**config.mk**
```make
export PLATFORM = ihp-sg13g2
export DESIGN_NAME = seq_reduce_gate_flat
export DESIGN_NICKNAME = d
export VERILOG_FILES = /design/src/rtl/gate_pkg.sv /design/src/rtl/seq_reduce_gate_if.sv /design/src/rtl/reduce_op_cell.sv /design/src/rtl/seq_reduce_gate.sv /design/src/flat_wrapper.sv
export SDC_FILE = /design/constraint.sdc
export NUM_CORES = 1
export LEC_CHECK = 0
export ABC_AREA = 1
export BUFFER_PORTS_ARGS = -buffer_cell sg13g2_buf_2
export CORE_AREA = 25 25 98 101
export CTS_CLUSTER_SIZE = 5
export DETAILED_ROUTE_END_ITERATION = 16
export DIE_AREA = 0 0 123 126
export GPL_ROUTABILITY_DRIVEN = 0
export GPL_TIMING_DRIVEN = 0
export PLACE_DENSITY = 0.71
export SLEW_MARGIN = 40
export SYNTH_ARGS = -nofsm -noshare
export SYNTH_HDL_FRONTEND = slang
export SYNTH_HIERARCHICAL = 1
export SYNTH_SLANG_ARGS = --single-unit
```
**constraint.sdc**
```tcl
create_clock -name clk -period 1.16 [get_ports clk]
set_input_delay 0.058 -clock clk [delete_from_list [all_inputs] [get_ports clk]]
set_output_delay 0.058 -clock clk [all_outputs]
set_load 0.02 [all_outputs]
```
**src/rtl/gate_pkg.sv**
```systemverilog
// Shared operator codes and state encoding for the sequential reduce gate.
package gate_pkg;

  localparam logic [1:0] MODE_AND  = 2'b00;
  localparam logic [1:0] MODE_OR   = 2'b01;
  localparam logic [1:0] MODE_XOR  = 2'b10;
  localparam logic [1:0] MODE_NAND = 2'b11;

  typedef enum logic [1:0] {
    IDLE  = 2'b00,
    ACCUM = 2'b01,
    HOLD  = 2'b10
  } state_t;

endpackage

```
**src/rtl/seq_reduce_gate_if.sv**
```systemverilog
// Operand stream in, folded result out, plus flush/mode controls.
interface seq_reduce_gate_if #(
  parameter int WIDTH = 4
);
  logic             flush;
  logic [1:0]       mode;
  logic             in_valid;
  logic             in_ready;
  logic [WIDTH-1:0] in_data;
  logic             out_valid;
  logic             out_ready;
  logic [WIDTH-1:0] out_data;
  logic             out_bit;

  modport master (
    output flush, mode, in_valid, in_data, out_ready,
    input  in_ready, out_valid, out_data, out_bit
  );

  modport slave (
    input  flush, mode, in_valid, in_data, out_ready,
    output in_ready, out_valid, out_data, out_bit
  );
endinterface

```
**src/rtl/reduce_op_cell.sv**
```systemverilog
// One bitwise fold step; NAND folds as AND, inversion is applied at the output.
module reduce_op_cell
  import gate_pkg::*;
#(
  parameter int WIDTH = 4
) (
  input  logic [WIDTH-1:0] a,
  input  logic [WIDTH-1:0] b,
  input  logic [1:0]       mode,
  output logic [WIDTH-1:0] y
);

  // select the fold operator
  always_comb begin
    y = a & b;
    case (mode)
      MODE_OR:  y = a | b;
      MODE_XOR: y = a ^ b;
      default:  y = a & b;
    endcase
  end

endmodule

```
**src/rtl/seq_reduce_gate.sv**
```systemverilog
// Sequential N-input gate: folds DEPTH words of WIDTH bits, then holds the
// folded word and a single-bit reduction until the consumer takes it.
//
//   state | meaning
//   IDLE  | waiting for the first beat of a reduction
//   ACCUM | folding beats 2..DEPTH
//   HOLD  | result valid, waiting for out_ready
module seq_reduce_gate
  import gate_pkg::*;
#(
  parameter int WIDTH = 4,
  parameter int DEPTH = 4
) (
  input  logic              clk,
  input  logic              rst_n,
  seq_reduce_gate_if.slave  bus
);

  localparam int          CW   = $clog2(DEPTH + 1);
  localparam logic [CW-1:0] LAST = CW'(DEPTH - 1);

  state_t           r_state, w_state_nxt;
  logic [WIDTH-1:0] r_acc;
  logic [CW-1:0]    r_cnt;
  logic [1:0]       r_mode_q;
  logic             r_out_valid;
  logic [WIDTH-1:0] r_out_data;
  logic             r_out_bit;

  logic             w_in_ready;
  logic             w_accept;
  logic             w_last;
  logic [WIDTH-1:0] w_fold;
  logic [WIDTH-1:0] w_acc_next;
  logic [1:0]       w_mode_eff;
  logic [WIDTH-1:0] w_res_data;
  logic             w_res_bit;

  assign w_in_ready = (r_state != HOLD);
  assign w_accept   = bus.in_valid & w_in_ready;
  // the first beat carries its own mode; later beats use the latched one
  assign w_mode_eff = (r_state == IDLE) ? bus.mode    : r_mode_q;
  assign w_acc_next = (r_state == IDLE) ? bus.in_data : w_fold;
  assign w_last     = w_accept &&
                      ((r_state == IDLE) ? (DEPTH == 1) : (r_cnt == LAST));

  reduce_op_cell #(.WIDTH(WIDTH)) u_op (
    .a    (r_acc),
    .b    (bus.in_data),
    .mode (r_mode_q),
    .y    (w_fold)
  );

  // result word and full reduction of the value about to be held
  always_comb begin
    w_res_data = w_acc_next;
    w_res_bit  = &w_acc_next;
    case (w_mode_eff)
      MODE_OR:   w_res_bit = |w_acc_next;
      MODE_XOR:  w_res_bit = ^w_acc_next;
      MODE_NAND: begin
        w_res_data = ~w_acc_next;
        w_res_bit  = ~&w_acc_next;
      end
      default:   w_res_bit = &w_acc_next;
    endcase
  end

  // state register
  always_ff @(posedge clk or negedge rst_n) begin
    if (!rst_n) r_state <= IDLE;
    else        r_state <= w_state_nxt;
  end

  // next-state logic; flush wins over accept and handshake
  always_comb begin
    w_state_nxt = r_state;
    if (bus.flush) begin
      w_state_nxt = IDLE;
    end else begin
      case (r_state)
        IDLE:    if (w_accept) w_state_nxt = w_last ? HOLD : ACCUM;
        ACCUM:   if (w_last) w_state_nxt = HOLD;
        HOLD:    if (bus.out_ready) w_state_nxt = IDLE;
        default: w_state_nxt = IDLE;
      endcase
    end
  end

  // accumulator, beat counter, latched mode and registered outputs
  always_ff @(posedge clk or negedge rst_n) begin
    if (!rst_n) begin
      r_acc       <= '0;
      r_cnt       <= '0;
      r_mode_q    <= MODE_AND;
      r_out_valid <= 1'b0;
      r_out_data  <= '0;
      r_out_bit   <= 1'b0;
    end else if (bus.flush) begin
      r_acc       <= '0;
      r_cnt       <= '0;
      r_out_valid <= 1'b0;
    end else begin
      if (w_accept) begin
        r_acc <= w_acc_next;
        if (r_state == IDLE) begin
          r_mode_q <= bus.mode;
          r_cnt    <= CW'(1);
        end else begin
          r_cnt <= r_cnt + CW'(1);
        end
      end
      if (w_last) begin
        r_out_valid <= 1'b1;
        r_out_data  <= w_res_data;
        r_out_bit   <= w_res_bit;
      end else if (r_state == HOLD && bus.out_ready) begin
        r_out_valid <= 1'b0;
        r_cnt       <= '0;
      end
    end
  end

  assign bus.in_ready  = w_in_ready;
  assign bus.out_valid = r_out_valid;
  assign bus.out_data  = r_out_data;
  assign bus.out_bit   = r_out_bit;

endmodule

```
**src/flat_wrapper.sv**
```systemverilog
// flat-port wrapper written by rule: the top's interface ports become plain ports
module seq_reduce_gate_flat import gate_pkg::*;
#(
  parameter int WIDTH = 4,
  parameter int DEPTH = 4
)
  (clk, rst_n, bus_flush, bus_mode, bus_in_valid, bus_in_data, bus_out_ready, bus_in_ready, bus_out_valid, bus_out_data, bus_out_bit);
  seq_reduce_gate_if #(.WIDTH(WIDTH)) bus_i ();
  input  logic clk;
  input  logic rst_n;
  input wire logic [$bits(bus_i.flush)-1:0] bus_flush;
  input wire logic [$bits(bus_i.mode)-1:0] bus_mode;
  input wire logic [$bits(bus_i.in_valid)-1:0] bus_in_valid;
  input wire logic [$bits(bus_i.in_data)-1:0] bus_in_data;
  input wire logic [$bits(bus_i.out_ready)-1:0] bus_out_ready;
  output wire logic [$bits(bus_i.in_ready)-1:0] bus_in_ready;
  output wire logic [$bits(bus_i.out_valid)-1:0] bus_out_valid;
  output wire logic [$bits(bus_i.out_data)-1:0] bus_out_data;
  output wire logic [$bits(bus_i.out_bit)-1:0] bus_out_bit;
  assign bus_i.flush = bus_flush;
  assign bus_i.mode = bus_mode;
  assign bus_i.in_valid = bus_in_valid;
  assign bus_i.in_data = bus_in_data;
  assign bus_i.out_ready = bus_out_ready;
  assign bus_in_ready = bus_i.in_ready;
  assign bus_out_valid = bus_i.out_valid;
  assign bus_out_data = bus_i.out_data;
  assign bus_out_bit = bus_i.out_bit;
  seq_reduce_gate #(.WIDTH(WIDTH), .DEPTH(DEPTH)) u_core (.clk(clk), .rst_n(rst_n), .bus(bus_i));
endmodule
```
; ---- After elaboration in Yosys (flattened, before gate mapping)
; Cells that the tools add are included.
[op_classes]
n_reduce_logical = 12
n_addsub = 1
bitwise_logic = 6
n_eq_ne = 12
muxes = 22
[op_table]
columns = op, n
row1 = 4-bit two-way mux, 4
row2 = 3-bit two-way mux, 5
row3 = 2-bit two-way mux, 6
row4 = "2-bit equality test, second input constant", 4
row5 = 4-bit case mux with 2 select lines, 1
row6 = "2-bit by 1-bit equality test with 1-bit output, second input constant", 3
row7 = "3-bit by 2-bit inequality test with 1-bit output, second input constant", 2
row8 = 2-bit case mux with 3 select lines, 1
row9 = 4-bit bitwise AND, 1
row10 = 1-bit two-way mux, 4
row11 = 4-bit NOT, 1
row12 = 4-bit bitwise OR, 1
row13 = 2-bit AND reduction, 2
row14 = 4-bit AND reduction, 1
row15 = 4-bit OR reduction, 1
row16 = 4-bit XOR reduction, 1
row17 = 4-bit XOR, 1
row18 = "3-bit by 1-bit adder with 3-bit output, second input constant", 1
row19 = "3-bit by 2-bit equality test with 1-bit output, second input constant", 1
row20 = "3-bit inequality test, second input constant", 1
row21 = 1-bit case mux with 3 select lines, 1
row22 = 3-bit AND reduction, 1
row23 = 3-bit nonzero test, 1
row24 = 1-bit logical AND, 2
row25 = other kinds (6), 6
[totals]
wordCells = 60
inputBits = 11
reg_bits = 17
out_inout_bits = 7

; ---- Longest topological paths before layout
; Gate-level depths: netlist (run 1).
[logic_depth]
ltp_word = 7
depth_mapped = 14
mapped_depth_nobuf = 14

; ---- Cells and area by module
; The synthesis (run 1) kept the hierarchy.
[by_module_without_submodules]
columns = mod, seq_area_each_um2, area_each_um2, cells_each, instances
row1 = seq_reduce_gate, 832.8, 1867.0, 141, 1
row2 = reduce_op_cell, 0.0, 179.6, 19, 1

; ---- Least setup slack after synthesis (run 1)
; No wires, ideal clock.
[synth_timing]
path_kind = reg2reg
start = register u_core.r_mode_q[0]
end = register u_core.r_out_bit, in the netlist u_core/bus.out_bit
stages_incl_launch_ff = 13
period_less_slack_ns = 1.136
slack_ns = 0.024
t_required_ns = 1.043
path_buffers = 0
setup_time_ns = 0.117
arrival_ns = 1.019
cell_sequence = dfrbpq_1 -> xor2_1 -> nand2_1 -> nand2_1 -> nor2b_1 -> nor2_2 -> nor2_1 -> nand2_1 -> nand2_1 -> nand3_1 -> nand2_1 -> nand2_2 -> nand2_2
[synth_between]
elab_chain_len = 6
[synth_lines]
columns = element, line
row1 = start: declaration, seq_reduce_gate.sv:25  ; logic [1:0] r_mode_q;
row2 = start signal: assignment, seq_reduce_gate.sv:107  ; r_mode_q <= bus.mode;
row3 = 2-bit equality test / 2-bit by 1-bit equality test with 1-bit output (equally long branches), reduce_op_cell.sv:16  ; case (mode)
row4 = 4-bit case mux with 2 select lines *, reduce_op_cell.sv:16
row5 = via u_core.w_fold[2], seq_reduce_gate.sv:33  ; logic [WIDTH-1:0] w_fold;
row6 = 4-bit two-way mux *, seq_reduce_gate.sv:43  ; assign w_acc_next = (r_state == IDLE) ? bus.in_data : w_fold;
row7 = 4-bit AND reduction, n/a
row8 = 1-bit logical NOT, seq_reduce_gate.sv:63  ; w_res_bit = ~&w_acc_next;
row9 = 1-bit case mux with 3 select lines *, seq_reduce_gate.sv:58  ; case (w_mode_eff)
row10 = end signal: assignment, seq_reduce_gate.sv:116  ; r_out_bit <= w_res_bit;
row11 = end: declaration, seq_reduce_gate.sv:28  ; logic r_out_bit;
; The timed path passes the listed nets; every way through them passes the cells marked *.
; A chain may end at the register's enable or synchronous reset.

; ---- Final worst setup path (run 1)
[layout_timing]
start = register u_core.r_mode_q[1]
end = register u_core.r_out_bit, in the netlist u_core/bus.out_bit
; The elaborated chain is that of the path after synthesis.

==> results of run 1 <==
==> cell type report <==
| type | count | area [µm²] | share of cell area, % |
|---|---|---|---|
| buffer | 1 | 23.6 | 0.945 |
| inverter | 19 | 111 | 4.43 |
| clock inverter | 3 | 16.3 | 0.654 |
| sequential | 17 | 840 | 33.6 |
| timing repair buffer | 37 | 327 | 13.1 |
| multi-input combinational | 123 | 1110 | 44.3 |
| clock buffer | 5 | 72.6 | 2.91 |
==> kinds of logic (layout without fill, tap and decap cells) <==
| kind of cell | Yosys count | count (layout) | share of synthesized area (%) |
|---|---|---|---|
| flip-flops | 17 | 17 | 40.7 |
| AO/OA/AOI/OAI | 20 | 20 | 9.04 |
| XOR/XNOR | 9 | 9 | 6.38 |
| buffers and inverters | 20 | 65 | 6.47 |
| AND/OR/NAND/NOR | 94 | 94 | 37.4 |
==> power by group <==
| group | total, µW | internal (µW) | switching [µW] |
|---|---|---|---|
| sequential | 1110 | 1040 | 77.9 |
| clock | 311 | 166 | 144 |
| combinational | 1370 | 580 | 785 |
==> metal layers <==
metal	routed length (µm)	track usage, %
Metal4	117	0
Metal3	1840	6.65
Metal5	0	0
Metal2	2030	8.22
==> worst register-to-register path, stage by stage (launching register included) <==
cell and delay, ns:
dfrbpq_2 0.20, xor2_1 0.20, buf_2 0.13, nand2_2 0.04
nand2_2 0.04, o21ai_1 0.12, nor2_2 0.09, nand2_1 0.06
nand2_1 0.04, nand3_1 0.07, nand2_1 0.06, nand2_2 0.05
nand2_2 0.03
==> flip-flops by register name (all words and copies together), names as in the netlist <==
name                  cells
u_core/r_cnt              3
u_core/r_state            2
u_core/r_mode_q           2
u_core/r_acc              4
u_core/bus.out_valid      1
u_core/bus.out_bit        1
u_core/bus.out_data       4
==> per-stage QoR <==
step	instance area (µm²)	hold WS, ns
4_1_cts	2410	0.0653
3_5_place_dp	2230	0.263
2_1_floorplan	2050	0.155
5_1_grt	2500	0.0622
6_report	2500	0.0676
3_3_place_gp	2200	0.279
==> layout by cell type (no fill, tap or decap) <==
master	count
xor2_1	5
nor3_1	5
nand3b_1	1
nor2b_1	1
nor2b_2	1
nand3_1	8
inv_1	18
dfrbpq_2	4
buf_4	6
nor2_1	17
nand2b_1	4
buf_1	16
nand2_2	10
nand2_1	39
dfrbpq_1	13
xnor2_1	4
nand4_1	1
inv_2	4
o21ai_1	10
buf_2	19
nor2_2	7
a21o_1	1
a21oi_1	9
buf_8	2
==> worst max path at each step <==
stage / from / endpoint / slack (ns) / depth (start not counted)
2_1_floorplan: u_core/r_mode_q[0] / u_core/bus.out_bit / 0.02 / 12
3_3_place_gp: u_core/r_mode_q[1] / u_core/bus.out_bit / -0.20 / 12
3_5_place_dp: u_core/r_mode_q[1] / u_core/bus.out_bit / -0.22 / 12
4_1_cts: u_core/r_mode_q[1] / u_core/bus.out_bit / -0.09 / 12
5_1_grt: u_core/r_mode_q[0] / u_core/bus.out_bit / -0.21 / 12
6_report: u_core/r_mode_q[1] / u_core/bus.out_bit / -0.09 / 12
==> timing repair <==
action	in CTS	in global routing
pin swaps	5	6
setup buffers	10	10
setup endpoints to repair	7	7
resized for setup	12	7
hold endpoints to repair	0	0
cloned	0	0
==> results.yml, run 1 <==
status:
  status: "finished with violations"
  violations: "setup timing"
logic_synthesis:
  synth_area_um2: 2050
  synth_largest_area_cell: "dfrbpq_1"
  synth.net_count: 171
  synth_top_cells_by_area: "dfrbpq_1 (41%), nand2_1 (16%), nor2_1 (6.4%)"
  synth.top_cell.area_share_pct: 40.7
  yosysMostFrequentCell: "nand2_1"
  synth.avg_cell_area_um2: 12.8
  synth_cells: 160
  synthTopCellsByCount: "nand2_1 (44), nor2_1 (18), dfrbpq_1 (17), inv_1 (16), o21ai_1 (10)"
  yosys_warnings: 5
  synthFlopType: "dfrbpq_1"
  ys_seq_area_share_pct: 40.7
  synth-seq-cells: 17
  synth_cell_type_count: 19
sta:
  rsz0062_at_grt: "true"
  tightest_slew_ns: 0.240
  tns_ns: -0.0863
  fin_ws_ns: -0.0863
  max_freq_mhz: 802
  slew_headroom_pct: 90.4
  drv_fanout: 0
  setup_viol: 1
  period_needed_ns: 1.25
  hold_viol: 0
  fin_crit_sh_pct: 107
  drv_slew: 0
  finClkSkew_ns: 0.00508
global_route:
  grt_pass1_wl_um: 6360
  track_usage_pct: 3.68
  grt_max_degree: 9
  antenna_found_initial: 0
  grt_overflow_total: 0
  grt_pass1_vias: 1121
critical_path:
  critical_path.most_common_cell: "nand2_2"
  required_ns: 1.23
  timing.rr.start: "u_core/r_mode_q[1]"
  cp_num_buf_inv: 1
  path_cells: "xor2_1, buf_2, nand2_2, nand2_2, o21ai_1, nor2_2, nand2_1, nand2_1, nand3_1, nand2_1, nand2_2, nand2_2"
  crit_arrival_ns: 1.32
  crit_slowest_cell: "dfrbpq_2"
  critPathLaunchType: "register"
  reg2reg_depth: 12
  r2r_end: "u_core/bus.out_bit"
  critPathCaptureType: "register"
  critPathKind: "register to register"
  slowest_delay_ns: 0.20
  critPathMaxFanout: 4
  path_delay_family: "simple AND/OR/NAND/NOR gates"
  reg2reg_slack_ns: -0.09
die:
  die_x_um: 123
  initial_core_util_pct: 39.3
  die_y_um: 126
  rows: 19
  core_area_um2: 5210
  die_area_um2: 15500
  pin_count: 18
  tap_cells: 0
power:
  leakage_uw: 0.175
  power.density_nw_per_um2: 1120
  peakVddDrop_uv: 5260
  post-layout-total-power_uw: 2790
clock_tree:
  htree_num_levels: 2
  clk_path_buf_depth: 2
  insertion_delay_ns: 0.19
  holdBufCountCts: 0
  tritoncts: "built"
  root_buffer: "buf_4"
  clk_pin_slew_ns: 0.04
  clock_sinks: 17
  numCtsBuffers: 5
place:
  detailed_place_hpwl_um: 3020
  dp_cells: 181
  place_ws_ns: -0.217
  portBuffers: 17
routing:
  viasPerCell: 5.37
  wl_per_cell_um: 19.4
  drt_pre_antenna_iters: 4
  routed_wl_um: 3990
  drtIter0Drc: 37
  remaining_drc_errors: 0
  vias: 1101
  postRouteAntennaNets: 0
final_layout:
  area_delta_synth_final_pct: 22.0
  post-route-util_pct: 48.0
  layout-drive-gt1-share_pct: 25.9
  diodes: 0
  instances_no_fill: 205
  fin_nets: 215
  fill_cells: 346
flow_run:
  cap_violations: 0
hold_path:
  holdCritPathClass: "input port to async pin"
Power figures use the tool's default switching activity.
==> run 2, diff against run 1 <==
Clock period 1.16 ns to 1 ns, I/O delays scaled along.
==> results.yml, run 2 (synthesis gave the netlist of run 1 again) <==
sta:
  max_freq_mhz: 796
  setup_viol: 11
  drv_slew: 0
  tightest_slew_ns: 0.245
  hold_viol: 0
  period_needed_ns: 1.26
  rsz0062_at_grt: "true"
  drv_fanout: 0
  slew_headroom_pct: 90.2
  finClkSkew_ns: 0.00636
  fin_crit_sh_pct: 126
  fin_ws_ns: -0.257
die:
  die_x_um: 123
  tap_cells: 0
  die_area_um2: 15500
  core_area_um2: 5210
  rows: 19
  initial_core_util_pct: 39.3
  die_y_um: 126
  pin_count: 18
place:
  dp_cells: 181
  portBuffers: 17
  detailed_place_hpwl_um: 3110
routing:
  drtIter0Drc: 48
  top_layer: "Metal4"
  remaining_drc_errors: 0
  drt_pre_antenna_iters: 4
  wl_metal3_um: 1900
  routed_wl_um: 4520
  wl_metal2_um: 2500
  wl_per_cell_um: 20.6
  viasPerCell: 5.47
  vias: 1199
  wl_metal4_um: 120
  postRouteAntennaNets: 0
critical_path:
  r2r_end: "u_core/bus.out_bit"
  reg2reg_depth: 13
  critPathCaptureType: "register"
  required_ns: 1.07
  critPathKind: "register to register"
  timing.rr.start: "u_core/r_mode_q[1]"
  critPathLaunch: "u_core/r_mode_q[1]"
  reg2reg_slack_ns: -0.26
  critPathMaxFanout: 4
  crit_arrival_ns: 1.33
  critPathLaunchType: "register"
power:
  swShare_pct: 37.4
  intPower_uw: 2240
  leakage_uw: 0.169
  clkPwrFrac_pct: 10.3
  power.density_nw_per_um2: 1320
  share_seq_of_total_power_pct: 36.2
  p_sw_uw: 1340
  combinationalPowerShare_pct: 53.4
  peakVddDrop_uv: 26800
  post-layout-total-power_uw: 3580
final_layout:
  layout-drive-gt1-share_pct: 35.2
  area_delta_synth_final_pct: 32.3
  seq_area_um2: 840
  fill_cells: 323
  final_cell_mix: "nand2_1 (29), buf_1 (25), buf_2 (23)"
  multiInputGateArea_um2: 1160
  final_common_cell: "nand2_1"
  fin_nets: 229
  instances_no_fill: 219
  diodes: 0
flow_run:
  cap_violations: 0
clock_tree:
  clk_pin_slew_ns: 0.04
  tritoncts: "built"
  root_buffer: "buf_4"
  insertion_delay_ns: 0.19
  htree_num_levels: 2
  clk_path_buf_depth: 2
  clock_sinks: 17
  numCtsBuffers: 5
global_route:
  grt_max_degree: 9
  grt_overflow_total: 0
  antenna_found_initial: 0
  track_usage_pct: 3.98
  grt_pass1_vias: 1142
  grt_pass1_wl_um: 6920
status:
  violations: "setup timing"
  status: "finished with violations"
hold_path:
  holdCritPathClass: "input port to async pin"
==> run 2: final cells by class <==
type / count / area share (%)
plain buffers: 1 / 0.871
clock buffers: 5 / 2.68
repair buffers: 51 / 16.7
clock inverters: 3 / 0.603
inverters: 19 / 5.16
multi-input cells: 123 / 43.0
flip-flops and latches: 17 / 31.0
==> run 2: worst max path at each step <==
stage,to,slack (ns)
2_1_floorplan,u_core/bus.out_bit,-0.06
3_3_place_gp,u_core/bus.out_bit,-0.24
3_5_place_dp,u_core/bus.out_data[0],-0.34
4_1_cts,u_core/bus.out_bit,-0.22
5_1_grt,u_core/bus.out_bit,-0.38
6_report,u_core/bus.out_bit,-0.26
==> run 2: worst max-delay path, stage by stage, from the launching register on <==
cell and delay [ns]:
dfrbpq_2 0.20, xor2_1 0.11, buf_2 0.11, nand2_2 0.05
nand2_2 0.05, buf_1 0.08, nand2_1 0.05, nand2_1 0.08
nor2_1 0.11, nand3_1 0.10, nand3_1 0.06, nand2_1 0.07
nand2_2 0.04, nand2_2 0.04
==> run 2: power groups by stage <==
stage	Clock [µW]	Sequential (µW)	Combinational (µW)
2_1_floorplan	0	1330	1030
3_3_place_gp	0	1310	1350
3_5_place_dp	0	1310	1380
4_1_cts	373	1300	1660
5_1_grt	411	1310	2110
6_report	369	1300	1910
==> run 2: metal layers <==
metal   track usage, %  vias to the layer above
Metal4               0                        0
Metal5               0                        -
Metal3            6.72                       30
Metal2            9.54                      534
Metal1               -                      635
==> run 2: per-stage QoR <==
stage               hold WS [ns]  setup WS [ns]  setup TNS, ns  cell area, µm²  util (%)
global route              0.0504         -0.376          -2.05            2710      52.0
global placement           0.271         -0.242         -0.940            2220      42.6
detailed placement         0.256         -0.339          -2.20            2250      43.2
finish                    0.0613         -0.257          -1.04            2710      52.0
CTS                       0.0581         -0.216         -0.509            2580      49.5
floorplan                  0.147        -0.0576        -0.0790            2060         -
==> run 2: timing repair <==
| action | CTS | global route |
|---|---|---|
| gates resized for setup | 17 | 23 |
| pin swaps | 16 | 12 |
| endpoints found under the setup margin | 10 | 13 |
| setup buffers | 26 | 8 |
| hold buffers | 0 | 0 |
| endpoints found under the hold margin | 0 | 0 |
